## src/rtl/uart_pkg.sv

```systemverilog
// Shared definitions for the UART transmit path: parity modes, FSM states
// and a counter-width helper.
package uart_pkg;

  localparam int PARITY_NONE = 0;
  localparam int PARITY_ODD  = 1;
  localparam int PARITY_EVEN = 2;

  typedef enum logic [2:0] {
    ST_IDLE,
    ST_START,
    ST_DATA,
    ST_PARITY,
    ST_STOP
  } txState_t;

  // Width of a counter that must hold 0..n-1; never narrower than one bit.
  function automatic int ctrWidth(input int n);
    return (n < 2) ? 1 : $clog2(n);
  endfunction

endpackage

```

## src/rtl/uart_tx_fifo_if.sv

```systemverilog
// Producer-side bus of the queued UART transmitter: write strobe, data,
// flow control and line/status outputs.
interface uart_tx_fifo_if
  import uart_pkg::*;
#(
  parameter int DATA_BITS  = 8,
  parameter int FIFO_DEPTH = 4
);

  logic                              i_txDV;
  logic [DATA_BITS-1:0]              i_txData;
  logic                              o_txReady;
  logic                              o_txSerial;
  logic                              o_txBusy;
  logic                              o_txDone;
  logic [ctrWidth(FIFO_DEPTH):0]     o_fifoCount;

  modport master (
    output i_txDV, i_txData,
    input  o_txReady, o_txSerial, o_txBusy, o_txDone, o_fifoCount
  );

  modport slave (
    input  i_txDV, i_txData,
    output o_txReady, o_txSerial, o_txBusy, o_txDone, o_fifoCount
  );

endinterface

```

## src/rtl/uart_fifo.sv

```systemverilog
// Single-clock show-ahead FIFO; rdData always presents the oldest word.
module uart_fifo
  import uart_pkg::*;
#(
  parameter int WIDTH = 8,
  parameter int DEPTH = 4,
  localparam int AW   = ctrWidth(DEPTH)
) (
  input  logic             i_clock,
  input  logic             i_resetN,
  input  logic             push,
  input  logic             pop,
  input  logic [WIDTH-1:0] wrData,
  output logic [WIDTH-1:0] rdData,
  output logic             full,
  output logic             empty,
  output logic [AW:0]      count
);

  localparam logic [AW:0] FULL_COUNT = (AW+1)'(DEPTH);

  logic [WIDTH-1:0] mem [DEPTH];
  logic [AW-1:0]    wrPtr;
  logic [AW-1:0]    rdPtr;
  logic             doPush;
  logic             doPop;

  assign full   = (count == FULL_COUNT);
  assign empty  = (count == '0);
  assign doPush = push && !full;
  assign doPop  = pop && !empty;
  assign rdData = mem[rdPtr];

  // Pointers wrap naturally; the extra count bit separates full from empty.
  always_ff @(posedge i_clock) begin
    if (!i_resetN) begin
      wrPtr <= '0;
      rdPtr <= '0;
      count <= '0;
    end else begin
      if (doPush) wrPtr <= wrPtr + 1'b1;
      if (doPop)  rdPtr <= rdPtr + 1'b1;
      if (doPush && !doPop)      count <= count + 1'b1;
      else if (doPop && !doPush) count <= count - 1'b1;
    end
  end

  always_ff @(posedge i_clock) begin
    if (doPush) mem[wrPtr] <= wrData;
  end

endmodule

```

## src/rtl/uart_tx_fifo.sv

```systemverilog
// Queued UART transmitter with configurable data bits, parity and stop bits;
// frames held in the FIFO go out back-to-back with no idle bit between them.
module uart_tx_fifo
  import uart_pkg::*;
#(
  parameter int CLOCKS_PER_BIT = 104,
  parameter int DATA_BITS      = 8,
  parameter int PARITY         = 0,
  parameter int STOP_BITS      = 1,
  parameter int FIFO_DEPTH     = 4
) (
  input  logic           i_clock,
  input  logic           i_resetN,
  uart_tx_fifo_if.slave  bus
);

  localparam int BCW = ctrWidth(CLOCKS_PER_BIT);
  localparam int ICW = ctrWidth(DATA_BITS);
  localparam int SCW = ctrWidth(STOP_BITS);
  localparam int FCW = ctrWidth(FIFO_DEPTH) + 1;
  localparam logic [BCW-1:0] BIT_LAST    = BCW'(CLOCKS_PER_BIT - 1);
  localparam logic [BCW-1:0] BIT_PRELAST = BCW'(CLOCKS_PER_BIT - 2);
  localparam logic [ICW-1:0] IDX_LAST    = ICW'(DATA_BITS - 1);
  localparam logic [SCW-1:0] STOP_LAST   = SCW'(STOP_BITS - 1);

  txState_t             state;
  logic [BCW-1:0]       bitCnt;
  logic [ICW-1:0]       bitIdx;
  logic [SCW-1:0]       stopIdx;
  logic [DATA_BITS-1:0] shiftReg;
  logic                 parityAcc;
  logic [DATA_BITS-1:0] fifoData;
  logic [FCW-1:0]       fifoCount;
  logic [FCW-1:0]       countNext;
  logic                 fifoFull;
  logic                 fifoEmpty;
  logic                 push;
  logic                 pop;
  logic                 bitEnd;
  logic                 frameEnd;
  logic                 goIdle;

  function automatic logic parityBit(input logic dataXor);
    return (PARITY == PARITY_ODD) ? ~dataXor : dataXor;
  endfunction

  uart_fifo #(
    .WIDTH (DATA_BITS),
    .DEPTH (FIFO_DEPTH)
  ) fifo (
    .i_clock  (i_clock),
    .i_resetN (i_resetN),
    .push     (bus.i_txDV),
    .pop      (pop),
    .wrData   (bus.i_txData),
    .rdData   (fifoData),
    .full     (fifoFull),
    .empty    (fifoEmpty),
    .count    (fifoCount)
  );

  assign push     = bus.i_txDV && !fifoFull;
  assign bitEnd   = (bitCnt == BIT_LAST);
  assign frameEnd = (state == ST_STOP) && bitEnd && (stopIdx == STOP_LAST);
  assign pop      = !fifoEmpty && ((state == ST_IDLE) || frameEnd);
  assign goIdle   = fifoEmpty && ((state == ST_IDLE) || frameEnd);
  assign countNext = fifoCount + FCW'(push) - FCW'(pop);

  assign bus.o_txReady   = !fifoFull;
  assign bus.o_fifoCount = fifoCount;

  always_ff @(posedge i_clock) begin
    if (!i_resetN) begin
      state          <= ST_IDLE;
      bitCnt         <= '0;
      bitIdx         <= '0;
      stopIdx        <= '0;
      bus.o_txSerial <= 1'b1;
      bus.o_txBusy   <= 1'b0;
      bus.o_txDone   <= 1'b0;
    end else begin
      bus.o_txBusy <= !(goIdle && (countNext == '0));
      // Registered pulse: raised one cycle early so it lands on the last stop clock.
      bus.o_txDone <= (state == ST_STOP) && (stopIdx == STOP_LAST) && (bitCnt == BIT_PRELAST);
      bitCnt       <= bitEnd ? '0 : bitCnt + 1'b1;
      unique case (state)
        ST_IDLE: begin
          bitCnt <= '0;
          if (pop) begin
            state          <= ST_START;
            bus.o_txSerial <= 1'b0;
          end
        end
        ST_START: if (bitEnd) begin
          state          <= ST_DATA;
          bitIdx         <= '0;
          bus.o_txSerial <= shiftReg[0];
        end
        ST_DATA: if (bitEnd) begin
          if (bitIdx == IDX_LAST) begin
            if (PARITY != PARITY_NONE) begin
              state          <= ST_PARITY;
              bus.o_txSerial <= parityBit(parityAcc ^ shiftReg[0]);
            end else begin
              state          <= ST_STOP;
              stopIdx        <= '0;
              bus.o_txSerial <= 1'b1;
            end
          end else begin
            bitIdx         <= bitIdx + 1'b1;
            bus.o_txSerial <= shiftReg[1];
          end
        end
        ST_PARITY: if (bitEnd) begin
          state          <= ST_STOP;
          stopIdx        <= '0;
          bus.o_txSerial <= 1'b1;
        end
        ST_STOP: if (bitEnd) begin
          if (stopIdx == STOP_LAST) begin
            if (pop) begin
              state          <= ST_START;
              bus.o_txSerial <= 1'b0;
            end else begin
              state <= ST_IDLE;
            end
          end else begin
            stopIdx <= stopIdx + 1'b1;
          end
        end
        default: state <= ST_IDLE;
      endcase
    end
  end

  // Shift register and running parity carry data only, so they are not reset.
  always_ff @(posedge i_clock) begin
    if (pop) begin
      shiftReg  <= fifoData;
      parityAcc <= 1'b0;
    end else if ((state == ST_DATA) && bitEnd) begin
      shiftReg  <= shiftReg >> 1;
      parityAcc <= parityAcc ^ shiftReg[0];
    end
  end

endmodule

```

## src/flat_wrapper.sv

```systemverilog
// flat-port wrapper written by rule: the top's interface ports become plain ports
module uart_tx_fifo_flat import uart_pkg::*;
#(
  parameter int CLOCKS_PER_BIT = 104,
  parameter int DATA_BITS      = 8,
  parameter int PARITY         = 0,
  parameter int STOP_BITS      = 1,
  parameter int FIFO_DEPTH     = 4
)
  (i_clock, i_resetN, bus_i_txDV, bus_i_txData, bus_o_txReady, bus_o_txSerial, bus_o_txBusy, bus_o_txDone, bus_o_fifoCount);
  uart_tx_fifo_if #(.DATA_BITS(DATA_BITS), .FIFO_DEPTH(FIFO_DEPTH)) bus_i ();
  input  logic i_clock;
  input  logic i_resetN;
  input wire logic [$bits(bus_i.i_txDV)-1:0] bus_i_txDV;
  input wire logic [$bits(bus_i.i_txData)-1:0] bus_i_txData;
  output wire logic [$bits(bus_i.o_txReady)-1:0] bus_o_txReady;
  output wire logic [$bits(bus_i.o_txSerial)-1:0] bus_o_txSerial;
  output wire logic [$bits(bus_i.o_txBusy)-1:0] bus_o_txBusy;
  output wire logic [$bits(bus_i.o_txDone)-1:0] bus_o_txDone;
  output wire logic [$bits(bus_i.o_fifoCount)-1:0] bus_o_fifoCount;
  assign bus_i.i_txDV = bus_i_txDV;
  assign bus_i.i_txData = bus_i_txData;
  assign bus_o_txReady = bus_i.o_txReady;
  assign bus_o_txSerial = bus_i.o_txSerial;
  assign bus_o_txBusy = bus_i.o_txBusy;
  assign bus_o_txDone = bus_i.o_txDone;
  assign bus_o_fifoCount = bus_i.o_fifoCount;
  uart_tx_fifo #(.CLOCKS_PER_BIT(CLOCKS_PER_BIT), .DATA_BITS(DATA_BITS), .PARITY(PARITY), .STOP_BITS(STOP_BITS), .FIFO_DEPTH(FIFO_DEPTH)) u_core (.i_clock(i_clock), .i_resetN(i_resetN), .bus(bus_i));
endmodule
```

## config.mk

```make
export PLATFORM = ihp-sg13g2
export DESIGN_NAME = uart_tx_fifo_flat
export DESIGN_NICKNAME = d
export VERILOG_FILES = /design/src/rtl/uart_pkg.sv /design/src/rtl/uart_tx_fifo_if.sv /design/src/rtl/uart_fifo.sv /design/src/rtl/uart_tx_fifo.sv /design/src/flat_wrapper.sv
export SDC_FILE = /design/constraint.sdc
export NUM_CORES = 1
export LEC_CHECK = 0
export ABC_AREA = 1
export BUFFER_PORTS_ARGS = -buffer_cell sg13g2_buf_2
export CAP_MARGIN = 20
export CORE_ASPECT_RATIO = 1.2
export CORE_MARGIN = 24
export CORE_UTILIZATION = 60
export DETAILED_ROUTE_END_ITERATION = 10
export GPL_TIMING_DRIVEN = 0
export MAX_ROUTING_LAYER = Metal4
export PLACE_DENSITY = 0.82
export RECOVER_POWER = 50
export SLEW_MARGIN = 25
export SYNTH_ARGS = -nofsm -noshare
export SYNTH_HDL_FRONTEND = slang
export SYNTH_SLANG_ARGS = --single-unit
```

## constraint.sdc

```tcl
create_clock -name i_clock -period 1.52 [get_ports i_clock]
set_input_delay 0.152 -clock i_clock [delete_from_list [all_inputs] [get_ports i_clock]]
set_output_delay 0.152 -clock i_clock [all_outputs]
set_load 0.03 [all_outputs]
```

==> flow_summary.yaml, run 1 <==
power:
  power_density_mw_per_mm2: 841
  power_mw: 5.68
  peakVddDrop_uv: 28000
  leakagePower_nw: 180
timing:
  max_freq_ghz: 0.719
  clock-skew-final_ns: 0.00234
  slew_headroom: 0.897
  finalCriticalPeriod_ns: 1.39
  worst_pin_slew_ns: 0.257
  rsz0062_at_grt: "no"
  hold_viol: 0
  slew_violations: 0
  drv_fanout: 1
  setup_viol: 0
  final.period_utilization: 0.915
  fin_setup_tns_ns: 0
route:
  wl_metal3_um: 3560
  drc: 0
  first_pass_iters: 4
  vias_per_cell: 5.56
  drtIter0Drc: 144
  metal4_length_um: 792
  num_vias: 2659
  wl_per_cell_um: 20.4
  drt-total-wl_um: 9730
  antenna_left: 0
  metal2_length_um: 5380
setup_path:
  reg2reg_depth: 8
  endpoint: "u_core.fifo.mem[3][5]"
  cpPeakStageDelay_ns: 0.25
  path_buf_inv: 2
  rrSetupSlack_ns: 0.13
  startpoint_type: "flop"
  timing.rr.start: "u_core.fifo.count[0]"
  crit_chain: "nor2_2 -> nand2_2 -> nand2_2 -> nor2_2 -> nand2_1 -> buf_2 -> buf_1 -> o21ai_1"
  end_kind: "flop"
  cpMaxStageDelayCell: "nand2_1"
  path_class: "flop to flop"
  critPathArrivalTime_ns: 1.58
  setup.worst_path.start: "u_core.fifo.count[0]"
  cp_num_cells: 8
  crit_path_max_fanout: 8
  cp.required_ns: 1.71
  cp_top_family: "simple AND/OR/NAND/NOR gates"
  timing.rr.end: "u_core.fifo.mem[3][5]"
floorplanning:
  die_w_um: 136
  die_area_mm2: 0.0210
  die_h_um: 154
  io_pins: 18
  initial_core_util: 0.624
  core_area_mm2: 0.00901
  taps: 0
  rows: 27
yosys:
  yosysTopAreaCell: "dfrbpq_1"
  ys_seq_area_frac: 0.566
  syn_inst: 354
  netlist.area_leader.share: 0.566
  syn_avg_cell_area_um2: 15.9
  yosysUniqueCellTypes: 25
  synth_area_mm2: 0.00562
  yosys-top-cells-area: "dfrbpq_1, o21ai_1, nand2_1, a21oi_1, inv_1"
  ys_ff_latch: 65
  yosysWarnings: 1
finish:
  fin_area_mm2: 0.00676
  drive_gt1_frac: 0.111
  nNetsFinal: 476
  antenna_cells: 0
  syn2layout_area_growth_pct: 20.2
  final_core_util: 0.750
  final_cell_mix: "nand2_1, dfrbpq_1, tiehi"
  final_common_cell: "nand2_1"
  finalNonFillerCells: 478
clock_network:
  cts_tree: "built"
  cts_buffers: 17
  clkTransAtPathRegs_ns: 0.03
  ctsResizeCount: 0
  cts_sinks: 65
  clk_latency_ns: 0.33
  htreeDepth: 4
  cts_root_buf: "buf_4"
  clockBufferDepth: 2
global_route:
  grt_pass1_wl_um: 16100
  antenna_found_initial: 0
  grt_max_degree: 17
  grt_pass1_vias: 2645
  grt_util_all_layers: 0.0942
  gr-total-overflow: 0
status:
  violations: "fanout limit"
  status: "finished, violations left"
hold_path:
  min_path_type: "primary input to flop"
placed_design:
  dp_hpwl_um: 7570
  io_buffer_count: 17
  gp_congestion: 0.541
  place_inst: 445
  place_area_mm2: 0.00631
job:
  maxCapViolations: 0
[cell type report]
class / instances / area [µm²]
clock inverters: 15 / 81.6
repair buffers: 28 / 230
tie cells: 65 / 472
multi-input cells: 233 / 2040
flip-flops and latches: 65 / 3180
fillers: 409 / 2260
inverters: 43 / 249
clock buffers: 17 / 392
plain buffers: 12 / 112
[metrics by stage]
stage | worst slack, ns | hold slack, ns
after floorplan | 0.432 | 0.238
after global placement | 0.430 | 0.274
after detailed placement | 0.225 | 0.282
after CTS | 0.215 | 0.0350
after global routing | 0.0232 | 0.0236
final | 0.128 | 0.0510
[routing by layer]
metal / up-vias / part of all wire / global-route usage
Metal4: 0 / 0.081 / 0.00433
Metal3: 111 / 0.37 / 0.0922
Metal5: - / 0 / -
Metal1: 1381 / - / -
Metal2: 1167 / 0.55 / 0.186
[synthesized netlist by cell type]
cell      instances
dfrbpq_1         65
nand2_1          62
o21ai_1          50
inv_1            39
a21oi_1          29
nor2_1           22
nand2_2          14
nor3_1           13
nand3_1          12
a22oi_1           9
buf_2             7
nor2_2            7
nor2b_1           5
buf_1             4
mux2_1            3
inv_2             2
inv_4             2
nand2b_1          2
a21oi_2           1
buf_8             1
nor2b_2           1
nor3_2            1
nor4_1            1
tiehi             1
xnor2_1           1
[report_power, final]
group          switching [mW]  internal, mW  total (mW)
registers               0.172          2.95        3.12
logic                   0.781         0.457        1.24
clock network           0.500         0.821        1.32
[worst min-delay path by stage]
stage / start / slack (ns) / depth (start not counted) / to
detailed placement: u_core.bitIdx[2] / 0.28 / 2 / u_core.bitIdx[2]
floorplan: i_resetN / 0.24 / 2 / u_core.fifo.count[2]
finish: bus_i_txData[6] / 0.05 / 3 / u_core.fifo.mem[1][6]
global route: bus_i_txData[6] / 0.02 / 3 / u_core.fifo.mem[1][6]
global placement: u_core.bitIdx[2] / 0.27 / 2 / u_core.bitIdx[2]
CTS: bus_i_txData[6] / 0.04 / 3 / u_core.fifo.mem[1][6]
[sequential cells by signal (all words and copies together), names as in the netlist, named ones only]
name,count
u_core.state,3
u_core.fifo.wrPtr,2
u_core.bus.o_txBusy,1
u_core.fifo.rdPtr,2
u_core.bitIdx,3
u_core.fifo.count,3
u_core.fifo.mem,32
u_core.bus.o_txDone,1
u_core.bus.o_txSerial,1
u_core.bitCnt,7
u_core.shiftReg,8
[cells by family (layout without fill, tap and decap cells)]
logic type	Yosys count	in the layout	share of synthesized area
compound gates	89	89	0.147
flops	65	65	0.566
xor+xnor	1	1	0.00258
other cells	1	65	0.00129
mux	3	3	0.00968
buf+inv	55	115	0.0649
simple gates	140	140	0.208
[worst reg2reg max path, delay by kind of cell, from the launching register on]
family / cells / stage delay [ns]
compound gates: 1 / 0.14
buf+inv: 2 / 0.35
flops: 1 / 0.22
simple gates: 5 / 0.53
[repair_timing]
action / in CTS / in global routing
hold buffers: 1 / 0
setup buffers: 0 / 0
endpoints found under the hold margin: 2 / 0
No activity file was read; power rests on OpenSTA's default activity.
==> run 2: changes to the inputs <==
--- a/config.mk
+++ b/config.mk
@@ -8,9 +8,9 @@
 export ABC_AREA = 1
 export BUFFER_PORTS_ARGS = -buffer_cell sg13g2_buf_2
 export CAP_MARGIN = 20
-export CORE_ASPECT_RATIO = 1.2
 export CORE_MARGIN = 24
 export CORE_UTILIZATION = 60
+export CTS_CLUSTER_SIZE = 4
 export DETAILED_ROUTE_END_ITERATION = 10
 export GPL_TIMING_DRIVEN = 0
 export MAX_ROUTING_LAYER = Metal4
==> run 2 against run 1 <==
The run still ends with fanout limit unresolved; total power fell by 0.48%; hold slack improved by 0.0017 ns; first-iteration DRC count rose by 45%; combinational power barely moved; utilization rose by 2.3 points; critical path type unchanged; cell count did not move; cell area barely moved; largest power group unchanged.
==> flow_summary.yaml, run 2 (synthesis results as in run 1) <==
setup_path:
  path_class: "flop to flop"
  rrSetupSlack_ns: 0.19
  cp_top_family: "buffers and inverters"
  reg2reg_depth: 10
  critPathArrivalTime_ns: 1.53
  cpPeakStageDelay_ns: 0.22
  crit_path_max_fanout: 8
  crit_chain: "nor2_1 -> nand2_2 -> nand2_2 -> inv_2 -> nand3_1 -> buf_2 -> buf_2 -> buf_1 -> nand2_1 -> o21ai_1"
  startpoint_type: "flop"
  path_buf_inv: 4
  cp.required_ns: 1.71
  timing.rr.start: "u_core.fifo.count[0]"
  end_kind: "flop"
  cpMaxStageDelayCell: "buf_1"
  timing.rr.end: "u_core.fifo.mem[2][6]"
timing:
  slew_violations: 0
  max_freq_ghz: 0.750
  final.period_utilization: 0.878
  slew_headroom: 0.887
  worst_pin_slew_ns: 0.283
  setup_viol: 0
  rsz0062_at_grt: "no"
  drv_fanout: 1
  fin_setup_tns_ns: 0
  finalCriticalPeriod_ns: 1.33
  hold_viol: 0
  clock-skew-final_ns: 0.00456
route:
  wl_per_cell_um: 19.7
  drtIter0Drc: 209
  first_pass_iters: 4
  antenna_left: 0
  vias_per_cell: 5.50
  drt-total-wl_um: 9400
  num_vias: 2628
  drc: 0
floorplanning:
  die_h_um: 145
  initial_core_util: 0.642
  core_area_mm2: 0.00875
  rows: 24
  die_area_mm2: 0.0210
  taps: 0
  io_pins: 18
  die_w_um: 145
power:
  leakagePower_nw: 159
  power_density_mw_per_mm2: 837
  peakVddDrop_uv: 4890
job:
  maxCapViolations: 0
clock_network:
  ctsResizeCount: 0
  cts_setup_buffers: 0
  clk_latency_ns: 0.33
  cts_buffers: 17
  clockBufferDepth: 2
  clkTransAtPathRegs_ns: 0.03
  htreeDepth: 4
  cts_tree: "built"
  cts_sinks: 65
  cts_root_buf: "buf_4"
finish:
  antenna_cells: 0
  nNetsFinal: 476
  reg_top3: "u_core.fifo.mem (32), u_core.shiftReg (8), u_core.bitCnt (7)"
  final_common_cell: "nand2_1"
  syn2layout_area_growth_pct: 20.2
  finalNonFillerCells: 478
  largest_reg_flops: 32
  drive_gt1_frac: 0.115
  final_cell_mix: "nand2_1, dfrbpq_1, tiehi"
  regMostFlops: "u_core.fifo.mem"
hold_path:
  hold_depth: 3
  worstHoldStart: "bus_i_txData[0]"
  worstHoldEndpoint: "u_core.fifo.mem[1][0]"
  min_path_type: "primary input to flop"
global_route:
  grt_max_degree: 17
  gr-total-overflow: 0
  grt_pass1_vias: 2561
  grt_pass1_wl_um: 15500
  grt_util_all_layers: 0.0889
  antenna_found_initial: 0
placed_design:
  gp_congestion: 0.584
  dp_hpwl_um: 7050
  place_inst: 445
  io_buffer_count: 17
status:
  status: "finished, violations left"
  violations: "fanout limit"
-- run 2: final cells by class --
| cell class | count | area, µm² |
|---|---|---|
| flip-flops and latches | 65 | 3180 |
| multi-input cells | 233 | 2040 |
| fillers | 398 | 1990 |
| tie cells | 65 | 472 |
| clock buffers | 17 | 392 |
| inverters | 43 | 249 |
| repair buffers | 28 | 230 |
| plain buffers | 12 | 114 |
| clock inverters | 15 | 81.6 |
-- run 2: routing by layer --
layer,up-vias,track usage,part of all wire,routed length [µm]
Metal3,87,0.0905,0.40,3760
Metal5,-,-,0,0
Metal2,1159,0.173,0.54,5070
Metal1,1382,-,-,-
Metal4,0,0.00257,0.060,567
-- run 2: worst register-to-register path: cells and delay by family, from the launching register on --
| kind | cells | stage delay (ns) |
|---|---|---|
| DFF | 1 | 0.20 |
| buffers and inverters | 4 | 0.53 |
| AOI/OAI and AO/OA | 1 | 0.05 |
| and+or+nand+nor | 5 | 0.42 |
-- run 2: worst max-delay path by stage --
stage | from | end | depth (start not counted)
4_1_cts | u_core.fifo.count[0] | u_core.fifo.mem[2][6] | 10
3_3_place_gp | u_core.fifo.count[0] | u_core.fifo.mem[3][3] | 7
3_5_place_dp | u_core.fifo.count[0] | u_core.fifo.mem[2][6] | 10
5_1_grt | u_core.fifo.count[0] | u_core.fifo.mem[0][7] | 10
6_report | u_core.fifo.count[0] | u_core.fifo.mem[2][6] | 10
2_1_floorplan | u_core.fifo.count[0] | u_core.fifo.mem[2][5] | 9
-- run 2: stage by stage --
stage	total power, mW	hold WS (ns)	area [µm²]	setup WS, ns	util
finish	5.66	0.0527	6760	0.186	0.772
global route	5.95	0.0339	6760	0.0655	0.772
CTS	5.71	0.0457	6800	0.221	0.777
detailed placement	4.38	0.284	6310	0.233	0.721
global placement	4.29	0.274	6240	0.413	0.713
floorplan	4.04	0.238	6090	0.432	-
-- run 2: power by group --
| part | switching [mW] | total [mW] | internal [mW] |
|---|---|---|---|
| registers | 0.164 | 3.12 | 2.95 |
| logic | 0.778 | 1.23 | 0.453 |
| clock network | 0.488 | 1.31 | 0.821 |
| total | 1.43 | 5.66 | 4.22 |
-- run 2: what timing repair did --
action,in CTS,in global routing
endpoints found under the hold margin,2,0
setup endpoints to repair,0,0
hold buffers,1,0
==> run 3: changes to the inputs <==
--- a/config.mk
+++ b/config.mk
@@ -9,12 +9,12 @@
 export BUFFER_PORTS_ARGS = -buffer_cell sg13g2_buf_2
 export CAP_MARGIN = 20
 export CORE_MARGIN = 24
-export CORE_UTILIZATION = 60
+export CORE_UTILIZATION = 54
 export CTS_CLUSTER_SIZE = 4
 export DETAILED_ROUTE_END_ITERATION = 10
 export GPL_TIMING_DRIVEN = 0
 export MAX_ROUTING_LAYER = Metal4
-export PLACE_DENSITY = 0.82
+export PLACE_DENSITY = 0.78
 export RECOVER_POWER = 50
 export SLEW_MARGIN = 25
 export SYNTH_ARGS = -nofsm -noshare
==> constraint.sdc (replaced) <==
create_clock -name i_clock -period 1.05 [get_ports i_clock]
set_input_delay 0.105 -clock i_clock [delete_from_list [all_inputs] [get_ports i_clock]]
set_output_delay 0.105 -clock i_clock [all_outputs]
set_load 0.03 [all_outputs]
==> run 3 against run 2 <==
The run ends with fanout limit, setup timing unresolved; non-clock buffer count grew 70; cell count grew 15%; global-route usage grew 0.41 points; highest routed layer unchanged.
==> flow_summary.yaml, run 3 (synthesis results as in run 1) <==
status:
  status: "finished, violations left"
  violations: "fanout limit, setup timing"
timing:
  worst_pin_slew_ns: 0.223
  drv_fanout: 1
  setup_viol: 43
  slew_headroom: 0.911
  hold_viol: 0
  fin_setup_tns_ns: -1.44
  clock-skew-final_ns: 0.00645
  finalCriticalPeriod_ns: 1.14
  rsz0062_at_grt: "yes"
  whs_ns: 0.0145
  max_freq_ghz: 0.879
  slew_violations: 0
  setup_slack_ns: -0.0875
  final.period_utilization: 1.08
route:
  drtIter0Drc: 291
  drt-total-wl_um: 12000
  drc: 0
  first_pass_iters: 4
  metal2_length_um: 6130
  vias_per_cell: 5.58
  top_layer: "Metal4"
  metal4_length_um: 962
  antenna_left: 0
  wl_per_cell_um: 21.9
  num_vias: 3057
  wl_metal3_um: 4910
clock_network:
  cts_root_buf: "buf_4"
  clk_latency_ns: 0.34
  cts_tree: "built"
  cts_sinks: 65
  clkTransAtPathRegs_ns: 0.03
  cts_buffers: 17
  clockBufferDepth: 2
  htreeDepth: 4
setup_path:
  startpoint_type: "flop"
  critPathArrivalTime_ns: 1.34
  crit_path_max_fanout: 8
  reg2reg_depth: 12
  end_kind: "flop"
  path_class: "flop to flop"
  cp.required_ns: 1.25
hold_path:
  hold_depth: 3
  min_path_type: "primary input to flop"
floorplanning:
  die_area_mm2: 0.0225
  taps: 0
  io_pins: 18
  die_w_um: 150
  rows: 26
  core_area_mm2: 0.0100
  initial_core_util: 0.562
  die_h_um: 150
global_route:
  grt_pass1_wl_um: 16800
  antenna_found_initial: 0
  grt_max_degree: 17
  grt_util_all_layers: 0.0930
  gr-total-overflow: 0
  grt_pass1_vias: 2813
power:
  peakVddDrop_uv: 10400
  power_density_mw_per_mm2: 1170
  leakagePower_nw: 201
finish:
  final_common_cell: "buf_1"
  final_cell_mix: "buf_1, tiehi, nand2_1"
  nNetsFinal: 546
  regMostFlops: "u_core.fifo.mem"
  fin_area_mm2: 0.00789
  largest_reg_flops: 32
  syn2layout_area_growth_pct: 40.3
  finalNonFillerCells: 548
  antenna_cells: 0
  reg_top3: "u_core.fifo.mem (32), u_core.shiftReg (8), u_core.bitCnt (7)"
  drive_gt1_frac: 0.226
  final_core_util: 0.789
job:
  maxCapViolations: 0
placed_design:
  dp_hpwl_um: 6940
  place_area_mm2: 0.00632
  gp_congestion: 0.572
  place_inst: 445
  io_buffer_count: 17
-- run 3: cell types whose count changed in the layout (fill, tap and decap cells not counted), sizes merged --
cell | before | now
buf | 56 | 121
dlygate4sd3 | 1 | 6
-- run 3: worst paths after layout --
| check | from | to | slack (ns) |
|---|---|---|---|
| setup reg to reg | u_core.bitCnt[3] | u_core.shiftReg[7] | -0.09 |
| hold / removal | bus_i_txData[2] | u_core.fifo.mem[1][2] | 0.01 |
| setup / recovery | u_core.bitCnt[3] | u_core.shiftReg[7] | -0.09 |
| hold reg to reg | u_core.bitCnt[0] | u_core.bitCnt[0] | 0.28 |
-- run 3: cell type report --
class / count / area [µm²]
fill: 368 / 2110
timing repair buffer: 98 / 1060
clock buffer: 17 / 392
sequential: 65 / 3210
clock inverter: 15 / 81.6
multi-input combinational: 233 / 2170
buffer: 12 / 232
inverter: 43 / 278
tie: 65 / 472
-- run 3: repair_timing --
action,in CTS,in global routing
setup buffers,35,36
gates resized for setup,38,51
pin swaps,11,25
endpoints found under the setup margin,43,53
hold buffers,4,2
hold endpoints to repair,9,3
-- run 3: report_power, final --
part | internal, mW | switching (mW) | total [mW]
logic | 1.25 | 1.49 | 2.74
registers | 4.29 | 0.279 | 4.57
clock network | 1.19 | 0.739 | 1.93
total | 6.73 | 2.51 | 9.24
-- run 3: critical path, cell delays in order, from the launching register on --
cell      delay (ns)
dfrbpq_2        0.20
inv_4           0.03
nand2_2         0.05
nor2_2          0.07
nand3_1         0.10
nand2_2         0.07
nand2_2         0.09
buf_8           0.10
inv_8           0.03
buf_16          0.06
buf_16          0.07
o21ai_1         0.07
o21ai_1         0.05
-- run 3: per-layer routing --
layer | track usage | vias up
Metal1 | - | 1530
Metal2 | 0.171 | 1374
Metal3 | 0.103 | 153
Metal4 | 0.00269 | 0
Metal5 | - | -
-- run 3: metrics by stage --
step                worst slack (ns)  power (mW)
floorplan                    0.00629        5.85
global placement             -0.0304        6.25
detailed placement            -0.256        6.37
CTS                          -0.0410        8.61
global route                  -0.174        9.62
finish                       -0.0875        9.24
